--- config.mk ---
export PLATFORM = ihp-sg13g2
export DESIGN_NAME = final_fpga_cpu_oci_dct_packer
export DESIGN_NICKNAME = d
export VERILOG_FILES = /design/src/rtl/final_fpga_cpu_oci_dct_packer.sv
export SDC_FILE = /design/constraint.sdc
export NUM_CORES = 1
export LEC_CHECK = 0
export ABC_AREA = 1
export ABC_CLOCK_PERIOD_IN_PS = 1200
export BUFFER_PORTS_ARGS = -buffer_cell sg13g2_buf_1
export CAP_MARGIN = 30
export CORE_MARGIN = 25
export CORE_UTILIZATION = 35
export DETAILED_ROUTE_END_ITERATION = 16
export GPL_TIMING_DRIVEN = 0
export HOLD_SLACK_MARGIN = 0.15
export SLEW_MARGIN = 20
export SYNTH_ARGS = -nofsm -noshare
export SYNTH_HDL_FRONTEND = slang
export SYNTH_SLANG_ARGS = --single-unit
--- constraint.sdc ---
create_clock -name clk -period 1.2 [get_ports clk]
set_input_delay 0.06 -clock clk [delete_from_list [all_inputs] [get_ports clk]]
set_output_delay 0.06 -clock clk [all_outputs]
set_load 0.01 [all_outputs]
--- src/rtl/final_fpga_cpu_oci_dct_packer.sv ---
// final_fpga_cpu_oci_dct_packer
// Packs 2-bit OCI debug-capture trace atoms into 30-bit capture words (15 atoms)
// and hands full or flushed words to the trace store over valid/ready.
// Ports:
//   clk, reset_n        : clock, synchronous active-low reset
//   atom_valid/_data    : trace atom input; atom_ready is combinational
//   test_ending         : flush request (level, honoured only while running)
//   out_valid/_data/_count, out_ready : capture word output handshake
//   dct_buffer/dct_count: live packing buffer and its atom count
//   test_has_ended      : sticky, set once the flush has drained
module final_fpga_cpu_oci_dct_packer (
  input  logic        clk,
  input  logic        reset_n,
  input  logic        atom_valid,
  input  logic [1:0]  atom_data,
  output logic        atom_ready,
  input  logic        test_ending,
  output logic        out_valid,
  output logic [29:0] out_data,
  output logic [3:0]  out_count,
  input  logic        out_ready,
  output logic [29:0] dct_buffer,
  output logic [3:0]  dct_count,
  output logic        test_has_ended
);

  localparam int unsigned ATOM_W    = 2;
  localparam int unsigned NUM_ATOMS = 15;
  localparam int unsigned BUF_W     = ATOM_W * NUM_ATOMS;
  localparam int unsigned CNT_W     = 4;

  typedef enum logic [1:0] {
    ST_RUN   = 2'd0,
    ST_FLUSH = 2'd1,
    ST_DRAIN = 2'd2,
    ST_ENDED = 2'd3
  } state_t;

  state_t             state_q;
  logic [BUF_W-1:0]   buf_q, buf_d;
  logic [CNT_W-1:0]   cnt_q, cnt_d;
  logic [BUF_W-1:0]   out_data_q;
  logic [CNT_W-1:0]   out_count_q;
  logic               out_valid_q;
  logic               ended_q;

  logic               slot_free;
  logic               full;
  logic               accept;
  logic               transfer;

  // Handshake decode and next packing buffer.
  always_comb begin
    slot_free  = !out_valid_q || out_ready;
    full       = (cnt_q == CNT_W'(NUM_ATOMS));
    atom_ready = (state_q == ST_RUN) && (!full || slot_free);
    accept     = atom_valid && atom_ready;
    transfer   = slot_free && (full || ((state_q == ST_FLUSH) && (cnt_q != '0)));

    buf_d = buf_q;
    cnt_d = cnt_q;
    if (transfer) begin
      buf_d = '0;
      cnt_d = '0;
    end
    // Uses the post-transfer count so a same-cycle atom lands in slot 0.
    if (accept) begin
      for (int unsigned i = 0; i < NUM_ATOMS; i++) begin
        if (CNT_W'(i) == cnt_d) begin
          buf_d[i*ATOM_W +: ATOM_W] = atom_data;
        end
      end
      cnt_d = cnt_d + CNT_W'(1);
    end
  end

  // State, buffer and output registers.
  always_ff @(posedge clk) begin
    if (!reset_n) begin
      state_q     <= ST_RUN;
      buf_q       <= '0;
      cnt_q       <= '0;
      out_data_q  <= '0;
      out_count_q <= '0;
      out_valid_q <= 1'b0;
      ended_q     <= 1'b0;
    end else begin
      buf_q <= buf_d;
      cnt_q <= cnt_d;

      if (transfer) begin
        out_data_q  <= buf_q;
        out_count_q <= cnt_q;
        out_valid_q <= 1'b1;
      end else if (out_ready) begin
        out_valid_q <= 1'b0;
      end

      case (state_q)
        ST_RUN: begin
          if (test_ending) state_q <= ST_FLUSH;
        end
        ST_FLUSH: begin
          // Non-empty buffer leaves only once its transfer has fired.
          if ((cnt_q == '0) || slot_free) state_q <= ST_DRAIN;
        end
        ST_DRAIN: begin
          if (!out_valid_q) begin
            state_q <= ST_ENDED;
            ended_q <= 1'b1;
          end
        end
        ST_ENDED: begin
          state_q <= ST_ENDED;
        end
        default: state_q <= ST_RUN;
      endcase
    end
  end

  assign out_valid      = out_valid_q;
  assign out_data       = out_data_q;
  assign out_count      = out_count_q;
  assign dct_buffer     = buf_q;
  assign dct_count      = cnt_q;
  assign test_has_ended = ended_q;

endmodule

==> metrics, run 1 <==
drt first pass iters 4; violated checks fanout limit, setup timing; Clock power frac ~30%; overall via count from detail_route ~3400; HPWL after detailed placement 11500 um; IO Count 78; cell count of the worst hold path 2; run status finished with violations; Placeable Area around 0.018 sq mm; endpoint required time on the critical path roughly 1.4 ns; initial core utilization approximately 36%; Clock Sinks ~70; DRC viols 0; width of the chip 184 um; Hold Fails Final Rpt 0; Post-Synthesis Cell Area around 0.0063 sq mm; highest fanout seen on the critical path 8; count of endpoints failing setup in the final report 46; max-slew headroom at the worst pin around nine tenths; Final period util 111%; Diodes inserted 0; arrival time of data at the critical path endpoint between 1.5 and 2 ns; sequential element share of the synthesized area 55.8%; H-Tree Level Count 4; placed cells 586; overall die height between 150 and 200 um; maximum buffer depth of the clock tree 2; number of placement rows 35; PnR worst setup slack -0.134 ns; Worst-Margin Slew between 0.2 and 0.25 ns; via count normalized by instance count slightly above 5; combinational share of power between 10% and 20%; pins over their fanout limit 1; category of the most critical setup path flop to flop; share of total power in sequential cells approximately 60%; initial drt markers around 200; combined global-route utilization of all metal layers just over 6%; post-route worst hold slack between 0.2 and 0.3 ns; final critical delay including setup and external delays approximately 1.3 ns; share of post-route cells with drive strength above 1 19.9%; worst clock skew a little under 0.004 ns; root buffer cell buf_4; Total Power Consumption between 0.005 and 0.006 W; initial antenna violation count 0; total power divided by cell area 598 mW/mm^2; type of the most critical hold path flop to flop; Clk Latency, worst-skew pair between 0.3 and 0.4 ns; total negative slack -2.50 ns; switching power total about 0.0010 W; clock-pin slew on the worst setup and hold paths 0.03 ns; Num CTS Buffers 17; number of violations of the max-capacitance limit 0; multi-input combinational cell area approximately 0.0025 sq mm; largest net degree at the start of global routing 17; area used by sequential logic in the layout approximately 0.0035 sq mm; count of cell types in the netlist 23; number of flip-flops and latches in the synthesized netlist between 70 and 80; number of tap instances 0; worst slack, placed -0.437 ns; switching power as a share of total power 17.6%; internal power consumption 0.00468 W; post-detailed-route count of antenna-violating nets 0; Avg Inst Size Synth approximately 15 sq um; area growth from synthesis to layout 50.3%; Worst Reg2Reg Path Length in Cells 11; wire length after detailed routing roughly 16000 um; fill cell total of the finished layout 971; Worst setup SP type flop; Peak supply drop 0.0110 V; Final Wtd Congestion about 0.52; setup repair after global routing missed its margin yes; net count of the finished layout 668; final slew viol count 0; synthesized instance count ~410; first-pass GRT wire length about 23000 um; grt total ovfl 0; via count of the first global-routing pass 3443; Routed WL per cell roughly 24 um; count of warnings emitted by yosys 1; number of input and output port buffers inserted 76; TritonCTS clock tree built; Die Outline Area 0.0340 sq mm; static leakage 584 nW; final standard cell count with taps included and fillers excluded 667; highest clock rate 0.750 GHz; Crit. End Element flop
==> power groups by stage <==
stage,combinational (W),clock [W],sequential (W)
6_report,0.000581,0.00170,0.00341
5_1_grt,0.000635,0.00184,0.00341
4_1_cts,0.000506,0.00173,0.00341
3_5_place_dp,0.000373,0,0.00344
3_3_place_gp,0.000347,0,0.00344
2_1_floorplan,0.000211,0,0.00345
==> flip-flops by register name (all words and copies together), names as in the netlist <==
register and count:
dct_buffer 30, out_data 30, dct_count 4, out_count 4, state_q 2, out_valid 1
test_has_ended 1
==> Yosys cell counts <==
cell type / number / area, sq um
buf_8: 2 / 47.2
nand2_1: 92 / 668
buf_1: 16 / 116
inv_1: 48 / 261
nor2_1: 15 / 109
a21oi_1: 41 / 372
buf_4: 3 / 43.5
nand2_2: 9 / 98.0
nor2_2: 3 / 32.7
nor3_1: 5 / 45.4
nor2b_1: 24 / 218
nor2b_2: 1 / 12.7
inv_2: 1 / 7.26
nand3b_1: 1 / 12.7
a221oi_1: 1 / 14.5
a22oi_1: 4 / 43.4
nor3_2: 2 / 32.7
buf_2: 4 / 36.3
o21ai_1: 38 / 345
dfrbpq_1: 72 / 3530
tiehi: 1 / 7.26
nand3_1: 29 / 263
nand2b_1: 1 / 9.07
==> kinds of logic after synthesis <==
kind of cell / share of synthesized area, %
flip-flops: 55.8
other: 0.115
buffers and inverters: 8.09
AND/OR/NAND/NOR: 23.7
AO/OA/AOI/OAI: 12.3
==> layout by cell type (no fill, tap or decap) <==
| cell type | instances |
|---|---|
| nand3b_1 | 1 |
| dfrbpq_2 | 4 |
| nor2_1 | 8 |
| nor3_2 | 4 |
| nand2_2 | 34 |
| nor2b_2 | 11 |
| dlygate4sd3_1 | 6 |
| o21ai_1 | 38 |
| a21oi_1 | 39 |
| a22oi_1 | 4 |
| inv_1 | 52 |
| inv_2 | 5 |
| tiehi | 72 |
| buf_16 | 14 |
| nand2b_1 | 1 |
| buf_8 | 35 |
| nand3_1 | 29 |
| buf_1 | 131 |
| buf_4 | 7 |
| nor3_1 | 3 |
| a221oi_1 | 1 |
| nor2b_1 | 14 |
| nor2_2 | 10 |
| nand2_1 | 67 |
| buf_2 | 7 |
| dfrbpq_1 | 68 |
| a21oi_2 | 2 |
==> worst max-delay path: stages (launching register included) <==
cell and delay [ns]:
dfrbpq_2 0.21, nor2_2 0.08, nand2_2 0.06, nand2_2 0.04, nand2_2 0.05, nand2_2 0.10
nand2_2 0.09, nor3_2 0.16, buf_1 0.16, nand2_1 0.10, nand2_1 0.05, nor2b_1 0.10
==> layer usage <==
layer	routed length, um	share of wire [%]	GRT usage [%]	vias up
Metal3	6490	41	9.35	83
Metal4	660	4.1	0.106	0
Metal2	8780	55	16.3	1501
Metal5	0	0	0	-
Metal1	-	-	-	1818
==> per-stage QoR <==
step	cell area, sq um	utilization [%]
after floorplan	6840	-
after global placement	7390	41.7
after detailed placement	7580	42.8
after CTS	9030	51.0
after global routing	9500	53.6
final	9500	53.6
==> path summary, 6_finish.rpt <==
| check | start | endpoint | slack, ns |
|---|---|---|---|
| setup reg to reg | dct_count[2] | dct_buffer[10] | -0.13 |
| hold / removal | out_data[3] | out_data[3] | 0.28 |
| hold reg to reg | out_data[3] | out_data[3] | 0.28 |
| setup / recovery | dct_count[2] | dct_buffer[10] | -0.13 |
==> layout make-up <==
class	instances	area share [%]
multi-input combinational	266	25.8
buffer	25	4.75
tie	72	5.50
inverter	49	2.90
clock inverter	8	0.458
timing repair buffer	158	19.3
sequential	72	37.2
clock buffer	17	4.12
==> repair_timing <==
item,in CTS,in global routing
hold buffers,6,0
endpoints found under the hold margin,32,0
setup buffers,43,9
pin swaps,16,18
resized for setup,95,59
setup endpoints to repair,67,67
No activity file was read; power rests on OpenSTA's default activity.
==> run 2, diff against run 1 <==
--- a/config.mk
+++ b/config.mk
@@ -14,6 +14,8 @@
 export DETAILED_ROUTE_END_ITERATION = 16
 export GPL_TIMING_DRIVEN = 0
 export HOLD_SLACK_MARGIN = 0.15
+export REMOVE_ABC_BUFFERS = 1
+export SKIP_CTS_REPAIR_TIMING = 1
 export SLEW_MARGIN = 20
 export SYNTH_ARGS = -nofsm -noshare
 export SYNTH_HDL_FRONTEND = slang
==> metrics, run 2 (synthesis gave the netlist of run 1 again) <==
run status finished with violations; violated checks fanout limit, setup timing; Metal3 wire length around 6300 um; arrival time of data at the critical path endpoint 1.56 ns; Post-Place Cell Area 0.00747 sq mm; switching power total just under 0.001 W; multi-input combinational cell area 0.00244 sq mm; final critical delay including setup and external delays about 1.3 ns; Total Power Consumption 0.00556 W; via count normalized by instance count around 4.9; post-detailed-route count of antenna-violating nets 0; maximum buffer depth of the clock tree 2; Die Outline Area around 0.034 sq mm; share of total power in sequential cells between 60 and 70%; commonest cells after routing, fill and taps aside buf_1 (116), tiehi (72), dfrbpq_1 (68), nand2_1 (63), inv_1 (51); initial core utilization a little over a third; Placeable Area between 0.015 and 0.02 sq mm; Clock Sinks 72; pins over their fanout limit 1; area growth from synthesis to layout 37.7%; Worst-Margin Slew between 0.2 and 0.3 ns; Clk Latency, worst-skew pair 0.34 ns; CP cell instances nand2_2 > nor2_2 > inv_2 > nand2_2 > nand2_2 > buf_8 > buf_8 > nand2_2 > nor2b_2 > buf_8 > nand2_2 > nand2_2 > nor2b_2; grt total ovfl 0; overall via count from detail_route 3153; largest net degree at the start of global routing 17; Crit Reg-Reg Startpoint dct_count[0]; final cell area excluding filler cells approximately 0.0087 sq mm; sum of routed wire segments on Metal2 8040 um; combinational share of power 8.0%; first-pass GRT wire length about 22000 um; width of the chip about 180 um; most frequent cell on the critical path nand2_2; Diodes inserted 0; switching power as a share of total power 17.8%; overall die height roughly 180 um; max-slew headroom at the worst pin approximately nine tenths; HPWL after detailed placement 10900 um; Clock power frac approximately 31%; combined global-route utilization of all metal layers approximately 5.8%; Routed WL per cell 22.7 um; via count of the first global-routing pass about 3200; final slew viol count 0; number of placement rows 35; worst clock skew 0.00907 ns; longest individual stage delay on the worst path 0.21 ns; Hold Fails Final Rpt 0; highest fanout seen on the critical path 8; number of tap instances 0; Worst setup SP type flop; DRC viols 0; net count of the finished layout ~640; category of the most critical setup path flop to flop; most common cell after layout, fill and taps aside buf_1; number of input and output port buffers inserted 77; internal power consumption about 0.0046 W; IO Count roughly 80; DR WL Metal4 ~130 um; endpoint required time on the critical path around 1.4 ns; hold path startpoint reset_n; root buffer cell buf_4; worst slack, placed -0.649 ns; wire length after detailed routing ~14000 um; PnR worst setup slack -0.150 ns; type of the most critical hold path primary input to flop; count of endpoints failing setup in the final report 29; clock-pin slew on the worst setup and hold paths about 0.04 ns; Crit. End Element flop; slowest stage cell, crit path dfrbpq_2; H-Tree Level Count 4; initial drt markers 119; Num CTS Buffers 17; Peak supply drop about 0.01 V; highest clock rate roughly 0.74 GHz; Final Wtd Congestion ~0.52; number of violations of the max-capacitance limit 0; setup repair after global routing missed its margin yes; static leakage approximately 600 nW; area used by sequential logic in the layout about 0.0035 sq mm; initial antenna violation count 0; launch point of the worst path dct_count[0]; drt first pass iters 4; TritonCTS clock tree built; Final period util 112%; share of post-route cells with drive strength above 1 between 10% and 20%; total power divided by cell area ~640 mW/mm^2; fill cell total of the finished layout 1062
[run 2: cell count changes in the layout (fill, tap and decap cells not counted), sizes merged]
cell,previous run,this run
buf,194,166
dlygate4sd3,6,5
[run 2: per-layer routing]
| metal | part of all wire (%) | vias up | GRT usage, % |
|---|---|---|---|
| Metal1 | - | 1750 | - |
| Metal2 | 56 | 1363 | 14.2 |
| Metal3 | 43 | 38 | 9.35 |
| Metal4 | 0.87 | 2 | 0 |
| Metal5 | 0.028 | - | 0 |
[run 2: path summary, 6_finish.rpt]
check                                       to  slack, ns  cells past startpoint
worst max-delay path             dct_buffer[1]      -0.15                     13
worst max register to register   dct_buffer[1]      -0.15                     13
worst min register to register    out_data[11]       0.28                      2
worst min-delay path            dct_buffer[26]       0.17                      5
[run 2: power groups by stage]
| stage | Clock [W] | Combinational [W] | Sequential [W] |
|---|---|---|---|
| floorplan | 0 | 0.000176 | 0.00345 |
| global placement | 0 | 0.000330 | 0.00344 |
| detailed placement | 0 | 0.000354 | 0.00344 |
| CTS | 0.00177 | 0.000355 | 0.00340 |
| global route | 0.00188 | 0.000505 | 0.00341 |
| finish | 0.00172 | 0.000444 | 0.00340 |
[run 2: area by class of cell]
cell class              count  area share [%]
clock buffers              17            4.50
clock inverters             8           0.500
inverters                  49            3.19
multi-input cells         266            28.1
flip-flops and latches     72            40.6
tie cells                  72            6.00
repair buffers            154            17.1
[run 2: worst max-delay path, delay by kind of cell (launching register included)]
| family | cells | cell delay [ns] |
|---|---|---|
| AND/OR/NAND/NOR | 9 | 0.69 |
| flip-flops | 1 | 0.21 |
| buffers and inverters | 4 | 0.34 |
[run 2: through the flow]
step | setup TNS (ns) | hold WS [ns] | util, % | std cells
2_1_floorplan | -39.24 | 0.146 | - | 459
3_3_place_gp | -72.74 | 0.274 | 40.4 | 536
3_5_place_dp | -24.11 | 0.277 | 42.2 | 580
4_1_cts | -25.03 | -0.0454 | 44.6 | 605
5_1_grt | -7.03 | 0.192 | 49.1 | 638
6_report | -3.26 | 0.172 | 49.1 | 638
==> run 3, diff against run 2 <==
--- a/config.mk
+++ b/config.mk
@@ -14,7 +14,6 @@
 export DETAILED_ROUTE_END_ITERATION = 16
 export GPL_TIMING_DRIVEN = 0
 export HOLD_SLACK_MARGIN = 0.15
-export REMOVE_ABC_BUFFERS = 1
 export SKIP_CTS_REPAIR_TIMING = 1
 export SLEW_MARGIN = 20
 export SYNTH_ARGS = -nofsm -noshare
==> metrics, run 3 (synthesis gave the netlist of run 1 again) <==
Placeable Area about 0.018 sq mm; category of the most critical setup path flop to flop; wire length after detailed routing roughly 16000 um; longest individual stage delay on the worst path 0.22 ns; fill cell total of the finished layout between 900 and 1000; final cell area excluding filler cells around 0.0094 sq mm; Clk Latency, worst-skew pair around 0.34 ns; DRC viols 0; Hold Fails Final Rpt 0; Worst-Margin Slew ~0.21 ns; most frequent cell on the critical path nand2_2; Metal2 global-route usage 14.4%; type of the most critical hold path primary input to flop; Crit Reg-Reg Startpoint dct_count[0]; internal power consumption ~0.0047 W; pins over their fanout limit 1; total power divided by cell area about 600 mW/mm^2; post-route worst hold slack roughly 0.22 ns; PnR worst setup slack -0.194 ns; Diodes inserted 0; initial core utilization between 30% and 40%; worst clock skew around 0.0072 ns; hold path startpoint out_ready; Peak supply drop between 0.03 and 0.04 V; placed cells between 500 and 600; setup repair after global routing missed its margin yes; width of the chip around 180 um; post-detailed-route count of antenna-violating nets 0; static leakage a little under 600 nW; most common cell after layout, fill and taps aside buf_1; Num CTS Buffers 17; global routing's busiest layer Metal2; commonest cells after routing, fill and taps aside buf_1 (132), tiehi (72), nand2_1 (71), dfrbpq_1 (68), inv_1 (54); reg2reg setup slack -0.19 ns; initial antenna violation count 0; Clock power frac 29.9%; Crit. End Element flop; number of placement rows 35; Clock Sinks 72; first-pass GRT wire length around 21000 um; Die Outline Area 0.0340 sq mm; Metal4 routing resource usage after global routing less than 1%; switching power total ~0.0010 W; highest clock rate 0.717 GHz; max-slew headroom at the worst pin between 90 and 100%; HPWL after detailed placement between 10000 and 15000 um; Worst Reg2Reg Path Length in Cells 12; overall die height between 150 and 200 um; final slew viol count 0; hold worst-path end dct_count[1]; combined global-route utilization of all metal layers under 10%; switching power as a share of total power between 10% and 20%; Total Power Consumption around 0.0057 W; via count of the first global-routing pass 3200; number of input and output port buffers inserted 76; endpoint required time on the critical path between 1 and 1.5 ns; initial drt markers between 150 and 200; overall via count from detail_route 3389; global-route Metal3 utilization under 10%; Worst setup SP type flop; Final Wtd Congestion 0.524; drt first pass iters 4; Final period util 116%; root buffer cell buf_4; clock-pin slew on the worst setup and hold paths 0.03 ns; count of endpoints failing setup in the final report 67; share of total power in sequential cells about three fifths; H-Tree Level Count 4; combinational share of power 10.2%; Reg2Reg Capture Point dct_buffer[19]; violated checks fanout limit, setup timing; maximum buffer depth of the clock tree 2; TritonCTS clock tree built; largest net degree at the start of global routing 17; final critical delay including setup and external delays 1.39 ns; CP cell instances nor2_1 > nand2_2 > nand2_2 > nand2_2 > nand2_2 > nand2_2 > nor3_2 > buf_8 > buf_16 > nand2_2 > nand2_1 > nor2b_2; via count normalized by instance count 5.10; total negative slack -5.45 ns; share of post-route cells with drive strength above 1 18.6%; net count of the finished layout about 670; cell count of the worst hold path 6; Routed WL per cell ~24 um; area growth from synthesis to layout 49.4%; Post-Place Cell Area about 0.0076 sq mm; highest fanout seen on the critical path 8; final standard cell count with taps included and fillers excluded 665; slowest stage cell, crit path dfrbpq_2; number of violations of the max-capacitance limit 0; number of tap instances 0; arrival time of data at the critical path endpoint roughly 1.6 ns; IO Count between 70 and 80; grt total ovfl 0; run status finished with violations
-- run 3: changes by cell type in the layout (fill, tap and decap cells not counted), sizes merged --
cell and delta:
dlygate4sd3 +1, buf +26
-- run 3: per-stage QoR --
step,setup slack [ns],util (%)
detailed placement,-0.437,42.8
global route,-0.275,53.3
finish,-0.194,53.3
CTS,-0.471,45.2
global placement,-0.236,41.7
floorplan,0.0309,-
-- run 3: worst max path at each step --
stage,startpoint,to,slack [ns],cells after the start
2_1_floorplan,dct_count[3],dct_buffer[24],0.03,11
3_3_place_gp,dct_count[3],dct_buffer[26],-0.24,9
3_5_place_dp,dct_count[2],dct_buffer[19],-0.44,12
4_1_cts,dct_count[2],dct_buffer[25],-0.47,12
5_1_grt,dct_count[0],dct_buffer[19],-0.28,12
6_report,dct_count[0],dct_buffer[19],-0.19,12
-- run 3: worst max-delay path, delay by kind of cell (launching register included) --
family	cells	cell delay (ns)
AND/OR/NAND/NOR	10	0.84
buffers and inverters	2	0.20
flip-flops	1	0.22
-- run 3: per-layer routing --
metal	up-vias	wire (um)
Metal3	99	6340
Metal5	-	76
Metal1	1808	-
Metal4	8	832
Metal2	1474	8540
-- run 3: power by group through the flow --
stage	clock network (W)	logic (W)	registers (W)
6_report	0.00170	0.000583	0.00341
5_1_grt	0.00185	0.000637	0.00341
4_1_cts	0.00173	0.000374	0.00341
3_5_place_dp	0	0.000373	0.00344
3_3_place_gp	0	0.000347	0.00344
2_1_floorplan	0	0.000211	0.00345
-- run 3: layout make-up --
class | instances | area [sq um] | area share (%)
Sequential cell | 72 | 3530 | 37.4
Buffer | 25 | 443 | 4.69
Inverter | 49 | 272 | 2.88
Clock buffer | 17 | 392 | 4.15
Clock inverter | 8 | 43.5 | 0.461
Timing Repair Buffer | 156 | 1790 | 19.0
Tie cell | 72 | 523 | 5.53
Multi-Input combinational cell | 266 | 2440 | 25.8
